File: src/rtl/revo_clock_encoded_trigger_decoder.sv
// Decodes revo triggers from the IDDR sample pair of a clock-encoded trg line, learns the
// revo period and flywheels over missing revos with synthetic pulses.
module revo_clock_encoded_trigger_decoder #(
    parameter int COUNTER_WIDTH = 16,
    parameter int LOCK_COUNT    = 4,
    parameter int MAX_MISSES    = 3,
    parameter int ERROR_WIDTH   = 8,
    localparam int MISS_W       = $clog2(MAX_MISSES + 1),
    localparam int MATCH_W      = $clog2(LOCK_COUNT + 1)
) (
    input  logic                     clock,
    input  logic                     reset,
    input  logic                     enc_rise,
    input  logic                     enc_fall,
    output logic                     trigger_out,
    output logic                     revo_out,
    output logic                     revo_synthetic,
    output logic                     unexpected_trigger,
    output logic                     coding_error,
    output logic                     locked,
    output logic [1:0]               state,
    output logic [COUNTER_WIDTH-1:0] period,
    output logic [MISS_W-1:0]        miss_count,
    output logic [ERROR_WIDTH-1:0]   error_count
);

    typedef enum logic [1:0] {
        UNLOCKED = 2'd0,
        ACQUIRE  = 2'd1,
        LOCKED   = 2'd2
    } state_t;

    function automatic logic [COUNTER_WIDTH-1:0] counter_inc(input logic [COUNTER_WIDTH-1:0] v);
        return (&v) ? v : v + COUNTER_WIDTH'(1);
    endfunction

    function automatic logic [ERROR_WIDTH-1:0] error_inc(input logic [ERROR_WIDTH-1:0] v);
        return (&v) ? v : v + ERROR_WIDTH'(1);
    endfunction

    state_t                   state_q;
    state_t                   state_next;
    logic [1:0]               sym_p0;
    logic                     vld_p0;
    logic                     prev_trig_p1;
    logic [COUNTER_WIDTH-1:0] counter_q;
    logic [COUNTER_WIDTH-1:0] counter_next;
    logic [COUNTER_WIDTH-1:0] period_next;
    logic [MATCH_W-1:0]       match_q;
    logic [MATCH_W-1:0]       match_next;
    logic [MATCH_W-1:0]       match_inc;
    logic [MISS_W-1:0]        miss_next;
    logic                     sym_trig;
    logic                     sym_err;
    logic                     trig;
    logic                     at_period;
    logic                     revo_d;
    logic                     synth_d;
    logic                     unexp_d;

    // Stage p0: capture the raw IDDR symbol.
    always_ff @(posedge clock or posedge reset) begin
        if (reset) begin
            sym_p0 <= 2'b01;
            vld_p0 <= 1'b0;
        end else begin
            sym_p0 <= {enc_rise, enc_fall};
            vld_p0 <= 1'b1;
        end
    end

    // Stage p1: classify the symbol; {0,0} and {1,0} are both missing the high second half.
    assign sym_trig  = vld_p0 && (sym_p0 == 2'b11);
    assign sym_err   = vld_p0 && !sym_p0[0];
    assign trig      = sym_trig && !prev_trig_p1;
    assign at_period = (counter_q == period);
    assign state     = state_q;
    assign locked    = (state_q == LOCKED);

    always_ff @(posedge clock or posedge reset) begin
        if (reset) begin
            state_q <= UNLOCKED;
        end else begin
            state_q <= state_next;
        end
    end

    always_comb begin
        state_next   = state_q;
        counter_next = counter_inc(counter_q);
        period_next  = period;
        match_next   = match_q;
        match_inc    = '0;
        miss_next    = miss_count;
        case (state_q)
            UNLOCKED: begin
                if (trig) begin
                    counter_next = COUNTER_WIDTH'(1);
                    match_next   = '0;
                    state_next   = ACQUIRE;
                end
            end
            ACQUIRE: begin
                if (trig) begin
                    counter_next = COUNTER_WIDTH'(1);
                    if ((match_q != '0) && at_period) begin
                        match_inc = match_q + MATCH_W'(1);
                    end else begin
                        period_next = counter_q;
                        match_inc   = MATCH_W'(1);
                    end
                    match_next = match_inc;
                    if (match_inc == MATCH_W'(LOCK_COUNT)) begin
                        state_next = LOCKED;
                        miss_next  = '0;
                    end
                end else if (&counter_q) begin
                    state_next = UNLOCKED;
                end
            end
            LOCKED: begin
                // Off-phase triggers leave the counter running so the flywheel keeps its phase.
                if (at_period) begin
                    counter_next = COUNTER_WIDTH'(1);
                    if (trig) begin
                        miss_next = '0;
                    end else begin
                        miss_next = miss_count + MISS_W'(1);
                        if (miss_next == MISS_W'(MAX_MISSES)) begin
                            state_next = UNLOCKED;
                        end
                    end
                end
            end
            default: begin
                state_next = UNLOCKED;
            end
        endcase
    end

    always_comb begin
        revo_d  = 1'b0;
        synth_d = 1'b0;
        unexp_d = 1'b0;
        case (state_q)
            UNLOCKED, ACQUIRE: begin
                revo_d = trig;
            end
            LOCKED: begin
                if (at_period) begin
                    revo_d  = 1'b1;
                    synth_d = !trig;
                end else begin
                    unexp_d = trig;
                end
            end
            default: begin
                revo_d = 1'b0;
            end
        endcase
    end

    always_ff @(posedge clock or posedge reset) begin
        if (reset) begin
            prev_trig_p1       <= 1'b0;
            counter_q          <= '0;
            period             <= '0;
            match_q            <= '0;
            miss_count         <= '0;
            error_count        <= '0;
            trigger_out        <= 1'b0;
            revo_out           <= 1'b0;
            revo_synthetic     <= 1'b0;
            unexpected_trigger <= 1'b0;
            coding_error       <= 1'b0;
        end else begin
            prev_trig_p1       <= sym_trig;
            counter_q          <= counter_next;
            period             <= period_next;
            match_q            <= match_next;
            miss_count         <= miss_next;
            error_count        <= sym_err ? error_inc(error_count) : error_count;
            trigger_out        <= trig;
            revo_out           <= revo_d;
            revo_synthetic     <= synth_d;
            unexpected_trigger <= unexp_d;
            coding_error       <= sym_err;
        end
    end

endmodule
File: config.mk
export PLATFORM = asap7
export DESIGN_NAME = revo_clock_encoded_trigger_decoder
export DESIGN_NICKNAME = d
export VERILOG_FILES = /design/src/rtl/revo_clock_encoded_trigger_decoder.sv
export SDC_FILE = /design/constraint.sdc
export NUM_CORES = 1
export LEC_CHECK = 0
export ABC_AREA = 1
export ABC_CLOCK_PERIOD_IN_PS = 260
export BUFFER_PORTS_ARGS = -buffer_cell BUFx4_ASAP7_75t_R
export CAP_MARGIN = 20
export CORE_AREA = 0.8 0.8 10.4 10.6
export CORNER = BC
export DETAILED_ROUTE_END_ITERATION = 16
export DIE_AREA = 0 0 11.2 11.4
export PLACE_DENSITY_LB_ADDON = 0.08
export SKIP_LAST_GASP = 1
export SLEW_MARGIN = 5
export SYNTH_ARGS = -nofsm -noshare
export SYNTH_HDL_FRONTEND = slang
export SYNTH_SLANG_ARGS = --single-unit
File: constraint.sdc
# times in ps, capacitances in fF
create_clock -name clock -period 260 [get_ports clock]
set_clock_uncertainty 20 [all_clocks]
set_input_delay 52 -clock clock [delete_from_list [all_inputs] [get_ports clock]]
set_output_delay 52 -clock clock [all_outputs]
set_load 5 [all_outputs]
* Yosys cells after proc, flatten, opt, wreduce, memory -nomap -nowiden
Index checks and enable logic that the tools add are counted.
** Cells by class
- $add $sub $neg :: 4
- Multipliers :: 0
- Div/mod/pow operators :: 0
- Order comparisons :: 0
- Equal/unequal tests :: 14
- Shifts and indexed selects :: 0
- Mux-type cells :: 29
- Bitwise gates (word level) :: 2
- Reduce and logical (&&, ||, !) cells :: 19
** Operators with widths (count)
- 16-bit 2-to-1 mux :: 3
- 16-bit one-hot mux with 2 select lines :: 1
- 2-bit 2-to-1 mux :: 11
- 16-bit by 1-bit adder with 16-bit output, second input constant :: 1
- 16-bit equality test :: 1
- 16-bit AND reduction :: 1
- 3-bit 2-to-1 mux :: 5
- 8-bit by 1-bit adder with 8-bit output, second input constant :: 1
- 2-bit inequality test, second input constant :: 4
- 8-bit AND reduction :: 1
- 2-bit equality test, second input constant :: 3
- 3-bit inequality test, second input constant :: 2
- 2-bit one-hot mux with 3 select lines :: 1
- 3-bit one-hot mux with 2 select lines :: 1
- 3-bit AND reduction :: 2
- 6-bit AND reduction :: 1
- 1-bit 2-to-1 mux :: 5
- 1-bit logical AND :: 4
- 2-bit by 1-bit inequality test with 1-bit output, second input constant :: 2
- 2-bit one-hot mux with 2 select lines :: 1
- 4-bit AND reduction :: 1
- 2-bit nonzero test :: 2
- 3-bit by 1-bit adder with 3-bit output, second input constant :: 1
- 3-bit equality test, second input constant :: 1
- other kinds (9) :: 12
** Storage, ports and cells
- Register bits :: 56
- Latch bits :: 0
- RAM bits :: 0
- Memory bits (read-only) :: 0
- Bits of input ports :: 4
- Output and inout port bits :: 34
- Word-level logic and storage cells :: 82
- Memories kept :: 0

* Logic depth before layout (Yosys ltp)
Gate-level depths: netlist of run 1.
- Depth after elaboration :: 9
- Mapped depth :: 11
- Mapped depth without buffers :: 10

* Least setup slack after synthesis of run 1
Ideal clock, no wire load.
- Path type :: flip-flop to flip-flop
- From :: reg counter_q[5]
- To :: reg period[1]
- Setup time :: 15.0 ps
- Arrival :: 216.7 ps
- Data required time :: 225.0 ps
- Slack :: 8.2 ps
- Cell stages (with the launch flop) :: 12
- Buffers on the path :: 1
- Period minus slack after synthesis :: 251.8 ps
- Cells stage by stage :: DFFASRHQNx1 XNOR2x1 NAND2x1 INVx1 NAND2x1 NOR2x2 NAND2x2 NOR2x2 NOR2x2 BUFx12f NAND2x2 NAND2x2
** On the way
- Word-level cells in the longest chain between the ends :: 4
** Ends and longest elaborated chain
- start, declared :: RTL line 46 : logic [COUNTER_WIDTH-1:0] counter_q;
- start signal, assigned :: RTL line 178 : counter_q <= counter_next;
- 16-bit equality test :: RTL line 76 : assign at_period = (counter_q == period);
- 1-bit logical AND :: RTL line 106 : if ((match_q != '0) && at_period) begin
- 1-bit NOT (no source line)
- 3-bit AND reduction (no source line)
- end signal, assigned :: RTL line 179 : period <= period_next;
- end, declared :: RTL line 22 : output logic [COUNTER_WIDTH-1:0] period,
Every way passes these cells.
A chain may end at the register's enable or synchronous reset.

* Worst setup path in the final report of run 1
- From :: reg counter_q[3]
- To :: reg counter_q[14]
** On the way
- Word-level cells in the longest chain between the ends :: 4
** Ends and longest elaborated chain
- 16-bit by 1-bit adder with 16-bit output or 16-bit AND reduction (tied branches) :: RTL line 34 : return (&v) ? v : v + COUNTER_WIDTH'(1);
- 16-bit 2-to-1 mux :: RTL line 34
- 16-bit 2-to-1 mux, on equally long branches :: RTL line 97, 104, 123
- 16-bit one-hot mux with 2 select lines (*) :: RTL line 95 : case (state_q)
- via counter_next[14] :: RTL line 47 : logic [COUNTER_WIDTH-1:0] counter_next;
The timed path passes the listed nets; every way through them passes the cells marked *.

==> flow_summary.rst, run 1 <==
.. list-table::
   :header-rows: 1

   * - Metric
     - Value
   * - Area of the mapped netlist
     - approximately 53 sq um
   * - Setup total negative slack
     - 0 ps
   * - Clock latency at the later pin of the worst-skew pair
     - around 45 ps
   * - Top-level I/O count
     - 38
   * - Max-capacitance violation count
     - 0
   * - Detailed Place HPWL
     - about 700 um
   * - Total Die Area
     - 128 sq um
   * - CP Capture Type
     - flop
   * - Pwr per Cell Area
     - roughly 17000 mW/mm^2
   * - Number of diodes
     - 0
   * - FF-to-FF path depth
     - 9
   * - Worst hold margin
     - around 9.6 ps
   * - Path type of the worst setup path
     - flop to flop
   * - Total DRC errors in the routed layout
     - 0
   * - Core ar.
     - 92.9 sq um
   * - Number of instances in the synthesized netlist
     - 375
   * - Largest fanout of any net on the critical path
     - 10
   * - Status
     - finished clean
   * - Maximum number of pins on one net before global-route repair
     - 19
   * - Level count of the clock H-tree
     - 2
   * - Yosys reg bits
     - 56
   * - Maximum buffer depth of the clock tree
     - 2
   * - Critical path arrival
     - ~260 ps
   * - Horizontal die dimension
     - 11.2 um
   * - Sum of routed wire segments on M2
     - approximately 340 um
   * - GRT Total Usage
     - 0.0874
   * - Chip Height
     - between 10 and 15 um
   * - Leading cell types by count after synthesis
     - INVx1_ASAP7_75t_R (70), DFFASRHQNx1_ASAP7_75t_R (56), NAND2x1_ASAP7_75t_R (40), NOR2x1_ASAP7_75t_R (34), NAND2x2_ASAP7_75t_R (24)
   * - Achievable frequency
     - 3960 MHz
   * - Routability congestion estimate
     - ~0.55
   * - Cell at the root of the clock tree
     - BUFx2_ASAP7_75t_R
   * - Starting DRC count in detailed routing
     - 40
   * - Wire length of the first global-routing pass
     - 1450 um
   * - Unique cell type count in the Yosys netlist
     - 30
   * - Per-instance average area after synthesis
     - approximately 0.14 sq um
   * - Cell type contributing the most total cell area after synthesis
     - DFFASRHQNx1_ASAP7_75t_R
   * - Final worst-path cycle share
     - 0.972
   * - Clock transition at the register clock pins on the worst setup and hold paths after CTS
     - ~38 ps
   * - Synthesis-to-finish area growth
     - 18.4%
   * - CP startpoint kind
     - flop
   * - IR drop worst, VDD
     - 6.93 mV
   * - Share of cells above drive strength 1
     - 0.323
   * - Detailed-router iteration count before antenna repair
     - 4
   * - Setup-violating endpoint count in the final report
     - 0
   * - Number of global-route vias before repair
     - around 3100
   * - Critical Path RT
     - between 200 and 300 ps
   * - Final #Nets
     - roughly 490
   * - Top cells by area in the synthesized netlist
     - DFFASRHQNx1_ASAP7_75t_R (40%), XOR2x2_ASAP7_75t_R (6.9%), NAND2x1_ASAP7_75t_R (6.6%)
   * - Worst max-slew margin expressed relative to the limit
     - 0.668
   * - Port Buffers
     - 37
   * - Worst slack at placement
     - between 10 and 15 ps
   * - Routed wire length on M3
     - between 400 and 500 um
   * - Fraction of synthesis flops using an asynchronous set or reset pin
     - 1.00
   * - Worst hold-check path type
     - primary input to asynchronous set/reset pin
   * - Count of final hold-check violations
     - 0
   * - Routed wire per std cell
     - around 1.6 um
   * - Number of buffers created by CTS
     - 5
   * - Reg2Reg Setup Slack
     - approximately 7.3 ps
   * - Number of synthesis warnings
     - 1
   * - Proportion of synthesized chip area in sequential cells
     - 0.399
   * - WL M4
     - a little under 50 um
   * - Overall routed net length
     - 874 um
   * - Via total after detailed routing
     - roughly 3300
   * - Main synth FF type
     - DFFASRHQNx1_ASAP7_75t_R
   * - Number of rows created at floorplan
     - 36
   * - Count of pins over their slew limit
     - 0
   * - Slack of the critical path
     - 7.33 ps
   * - Initial core utilization
     - 0.573
   * - Antenna-violating nets left
     - 0
   * - Leakage dissipation
     - ~35 nW
   * - Global route overflow
     - 0
   * - Most frequent cell after synthesis
     - INVx1_ASAP7_75t_R
   * - CTS tree
     - built
   * - Clock Sinks
     - 56
   * - Post-route minimum period
     - 253 ps
   * - Worst Tran Pin Value
     - 106 ps
   * - Post-detailed-route via-to-cell ratio
     - a little under 6
   * - Share of the synthesized area in the top cell type
     - 0.399
   * - Setup repair after global routing missed its margin
     - true
## through the flow
stage	util	total power, mW	instances	instance area [sq um]
after floorplan	-	0.828	431	55.6
after global placement	0.663	0.926	544	61.6
after detailed placement	0.663	0.930	544	61.6
after CTS	0.672	1.06	555	62.4
after global routing	0.678	1.10	561	63.0
final	0.678	1.07	561	63.0
## per-layer routing
metal / vias up / GRT usage / part of all wire
M1: 1299 / - / -
M2: 1821 / 0.196 / 0.39
M3: 113 / 0.188 / 0.54
M4: 24 / 0.0210 / 0.056
M5: 0 / 0.0200 / 0.019
M6: 0 / 0 / 0
M7: - / 0 / 0
## placed cells by master, fill, tap and decap left out, types with 4 or more instances in the layout
master / instances
AND2x2_ASAP7_75t_R: 12
AND3x1_ASAP7_75t_R: 12
AND4x1_ASAP7_75t_R: 5
AO21x1_ASAP7_75t_R: 5
AOI21x1_ASAP7_75t_R: 9
BUFx2_ASAP7_75t_R: 9
BUFx3_ASAP7_75t_R: 19
BUFx4_ASAP7_75t_R: 37
DFFASRHQNx1_ASAP7_75t_R: 56
INVx1_ASAP7_75t_R: 70
NAND2x1_ASAP7_75t_R: 39
NAND2x2_ASAP7_75t_R: 25
NOR2x1_ASAP7_75t_R: 34
NOR2x2_ASAP7_75t_R: 5
NOR3x1_ASAP7_75t_R: 4
OA21x2_ASAP7_75t_R: 8
OAI21x1_ASAP7_75t_R: 23
OR4x1_ASAP7_75t_R: 4
TIEHIx1_ASAP7_75t_R: 57
XNOR2x2_ASAP7_75t_R: 14
XOR2x2_ASAP7_75t_R: 23
## what timing repair did
item                                    CTS  global route
resized for setup                         0             1
setup buffers                             0             6
hold endpoints to repair                  2             0
hold buffers                              4             0
endpoints found under the setup margin    0            17
## where the power goes
| group | switching, mW | total (mW) | internal [mW] |
|---|---|---|---|
| clock network | 0.105 | 0.136 | 0.0313 |
| registers | 0.0678 | 0.373 | 0.306 |
| logic | 0.297 | 0.556 | 0.259 |
## worst paths after layout
path,endpoint,from
worst min-delay path,error_count[6]$_DFFE_PP0P_,reset
worst max-delay path,counter_q[14]$_DFF_PP0_,counter_q[3]$_DFF_PP0_
worst min register to register,error_count[4]$_DFFE_PP0P_,error_count[4]$_DFFE_PP0P_
worst max register to register,counter_q[14]$_DFF_PP0_,counter_q[3]$_DFF_PP0_
max in group asynchronous,period[7]$_DFFE_PP0P_,reset
min in group clock,sym_p0[0]$_DFF_PP1_,enc_fall
## sequential cells by signal, indices dropped and copies added (netlist names)
signal / count
counter_q: 16
period: 16
error_count: 8
match_q: 3
miss_count: 2
state: 2
sym_p0: 2
coding_error: 1
prev_trig_p1: 1
revo_out: 1
revo_synthetic: 1
trigger_out: 1
unexpected_trigger: 1
vld_p0: 1
## critical path: stages (launching register included)
cell,delay (ps)
DFFASRHQNx1_ASAP7_75t_R,61
XNOR2x2_ASAP7_75t_R,31
NAND2x1_ASAP7_75t_R,8
NOR2x1_ASAP7_75t_R,10
NAND2x1_ASAP7_75t_R,12
NOR2x1_ASAP7_75t_R,19
NAND2x2_ASAP7_75t_R,21
NAND2x1_ASAP7_75t_R,11
BUFx3_ASAP7_75t_R,25
AOI21x1_ASAP7_75t_R,13
## final cells by class
class / instances / area (sq um)
tie cells: 57 / 2.49
multi-input cells: 235 / 27.4
repair buffers: 63 / 6.17
fillers: 507 / 29.9
flip-flops and latches: 56 / 21.2
inverters: 71 / 3.12
clock inverters: 2 / 0.146
clock buffers: 5 / 0.365
well taps: 72 / 2.10
## cell families after synthesis
family,count (synthesis),synth area share
buffers and inverters,83,0.0869
XOR/XNOR,42,0.128
AO/OA/AOI/OAI,48,0.102
other,1,0.000822
flip-flops,56,0.399
AND/OR/NAND/NOR,145,0.283
(Power assumes the default switching activity.)
==> run 2: changes to the inputs <==
--- a/config.mk
+++ b/config.mk
@@ -9,10 +9,11 @@
 export ABC_CLOCK_PERIOD_IN_PS = 260
 export BUFFER_PORTS_ARGS = -buffer_cell BUFx4_ASAP7_75t_R
 export CAP_MARGIN = 20
-export CORE_AREA = 0.8 0.8 10.4 10.6
+export CORE_AREA = 0.8 0.8 15.5 15.7
 export CORNER = BC
+export CTS_BUF_LIST = BUFx2_ASAP7_75t_R BUFx4_ASAP7_75t_R BUFx8_ASAP7_75t_R
 export DETAILED_ROUTE_END_ITERATION = 16
-export DIE_AREA = 0 0 11.2 11.4
+export DIE_AREA = 0 0 16.3 16.5
 export PLACE_DENSITY_LB_ADDON = 0.08
 export SKIP_LAST_GASP = 1
 export SLEW_MARGIN = 5
==> run 2 against run 1 <==
Effect of this change:
- fmax is 2.0% higher
- critical endpoint is now locked
- combinational power is 3.8% higher
- hold slack better by 0.46 ps
- sequential share of layout area is 0.81 points lower
- final cell count is 7.7% higher
- via count is 0.74% lower
- first-iteration DRC count stayed put
==> flow_summary.rst, run 2 (same netlist as run 1, synthesis figures left out) <==
.. list-table::
   :header-rows: 1

   * - Metric
     - Value
   * - Final core area utilization
     - 0.296
   * - M2 capacity usage during global routing
     - 0.116
   * - Setup-violating endpoint count in the final report
     - 0
   * - Status
     - finished clean
   * - Combinational share of power
     - 0.521
   * - Core ar.
     - ~220 sq um
   * - GRT Total Usage
     - 0.0488
   * - Top-level I/O count
     - 38
   * - Overall routed net length
     - 1020 um
   * - Achievable frequency
     - around 4000 MHz
   * - Maximum buffer depth of the clock tree
     - 2
   * - Routed wire per std cell
     - 1.68 um
   * - Number of buffers created by CTS
     - 5
   * - Worst hold margin
     - roughly 10 ps
   * - Reg-to-Reg Start
     - counter_q[7]$_DFF_PP0_
   * - Number of global-route vias before repair
     - 3176
   * - Cell at the root of the clock tree
     - BUFx4_ASAP7_75t_R
   * - CP startpoint kind
     - flop
   * - Share of cells above drive strength 1
     - 0.328
   * - Count of final hold-check violations
     - 0
   * - M3 track utilization from global routing
     - 0.0930
   * - Wire length of the first global-routing pass
     - roughly 1600 um
   * - Worst slack at placement
     - 16.9 ps
   * - Setup total negative slack
     - 0 ps
   * - Power share of the clock group
     - 0.151
   * - Maximum number of pins on one net before global-route repair
     - 27
   * - Starting DRC count in detailed routing
     - 40
   * - Chip Height
     - 16.5 um
   * - Synthesis-to-finish area growth
     - 21.3%
   * - CP Capture Type
     - output pin
   * - Via total after detailed routing
     - about 3200
   * - Worst Tran Pin Value
     - approximately 64 ps
   * - Port Buffers
     - 37
   * - Clock latency at the later pin of the worst-skew pair
     - 47 ps
   * - Count of pins over their slew limit
     - 0
   * - Commonest cells after routing, fill and taps aside
     - INVx1_ASAP7_75t_R (70), TIEHIx1_ASAP7_75t_R (57), DFFASRHQNx1_ASAP7_75t_R (56)
   * - Worst max-slew margin expressed relative to the limit
     - 0.800
   * - Worst hold-check path type
     - primary input to asynchronous set/reset pin
   * - Total DRC errors in the routed layout
     - 0
   * - Slack of the critical path
     - between 10 and 15 ps
   * - Crit path launch
     - state[0]$_DFFE_PP0P_
   * - Post-route minimum period
     - between 200 and 250 ps
   * - Level count of the clock H-tree
     - 2
   * - Leakage dissipation
     - around 35 nW
   * - P_sw
     - approximately 0.48 mW
   * - Number of gates given a new drive strength after cts
     - 0
   * - Max-capacitance violation count
     - 0
   * - Fraction of power spent switching nets
     - 0.434
   * - Biggest registers after layout
     - counter_q (16), period (16), error_count (8)
   * - Detailed-router iteration count before antenna repair
     - 2
   * - Critical path arrival
     - roughly 180 ps
   * - Routability congestion estimate
     - 0.548
   * - Number of rows created at floorplan
     - between 50 and 60
   * - Post-detailed-route via-to-cell ratio
     - ~5.4
   * - Initial core utilization
     - 0.244
   * - Largest fanout of any net on the critical path
     - 5
   * - Placed cell area
     - ~63 sq um
   * - Antenna-violating nets left
     - 0
   * - Number of diodes
     - 0
   * - Fill cells
     - around 1000
   * - Design area
     - approximately 65 sq um
   * - Most common cell after layout, fill and taps aside
     - INVx1_ASAP7_75t_R
   * - Setup repair after global routing missed its margin
     - false
   * - CTS tree
     - built
   * - Path type of the worst setup path
     - flop to output pin
   * - Horizontal die dimension
     - around 16 um
   * - IR drop worst, VDD
     - between 3 and 4 mV
   * - Global route overflow
     - 0
   * - Detailed Place HPWL
     - just under 800 um
   * - Clock Sinks
     - 56
   * - Busiest grt layer
     - M2
   * - Part of the total power dissipated in sequential elements
     - 0.329
   * - Final worst-path cycle share
     - 0.952
   * - Clock transition at the register clock pins on the worst setup and hold paths after CTS
     - 24 ps
   * - Final #Nets
     - slightly below 500
   * - Internal power
     - around 0.63 mW
   * - Critical Path RT
     - around 190 ps
   * - Total Die Area
     - roughly 270 sq um
   * - M4 usage
     - 0.0159
   * - Pwr per Cell Area
     - about 17000 mW/mm^2
-- run 2: path summary, 6_finish.rpt --
check,to,slack [ps],cells past startpoint
max,locked,12,3
min,error_count[6]$_DFFE_PP0P_,10,3
max reg2reg,period[14]$_DFFE_PP0P_,14,10
min reg2reg,error_count[4]$_DFFE_PP0P_,19,1
max in group asynchronous,period[15]$_DFFE_PP0P_,150,4
min in group clock,sym_p0[0]$_DFF_PP1_,11,3
-- run 2: routing by layer --
metal,part of all wire,wire length [um]
M7,0,0
M2,0.47,474
M5,0.029,29
M3,0.46,471
M4,0.041,42
M6,0,0
-- run 2: per-stage QoR --
| stage | power, mW | instances |
|---|---|---|
| detailed placement | 0.955 | 591 |
| finish | 1.11 | 604 |
| global placement | 0.955 | 591 |
| global route | 1.16 | 604 |
| CTS | 1.12 | 604 |
| floorplan | 0.828 | 431 |
-- run 2: critical path, stage by stage (launching register included) --
cell	delay [ps]
DFFASRHQNx1_ASAP7_75t_R	59
INVx1_ASAP7_75t_R	17
NOR2x1_ASAP7_75t_R	21
BUFx4_ASAP7_75t_R	31
-- run 2: repair_timing --
action,in CTS,in global routing
endpoints found under the setup margin,0,0
endpoints found under the hold margin,7,0
hold buffers,5,0
setup buffers,0,0
-- run 2: cell type report --
type / instances / area, sq um / area share
well taps: 110 / 3.21 / 0.0497
flip-flops and latches: 56 / 21.2 / 0.329
clock inverters: 3 / 0.219 / 0.00339
multi-input cells: 235 / 27.3 / 0.423
repair buffers: 67 / 6.44 / 0.0999
inverters: 71 / 3.12 / 0.0484
clock buffers: 5 / 0.510 / 0.00791
tie cells: 57 / 2.49 / 0.0386
-- run 2: power groups by stage --
| stage | Clock, mW | Sequential (mW) | Combinational (mW) |
|---|---|---|---|
| 2_1_floorplan | 0 | 0.375 | 0.453 |
| 3_3_place_gp | 0 | 0.373 | 0.582 |
| 3_5_place_dp | 0 | 0.373 | 0.582 |
| 4_1_cts | 0.174 | 0.366 | 0.584 |
| 5_1_grt | 0.182 | 0.370 | 0.605 |
| 6_report | 0.167 | 0.364 | 0.577 |
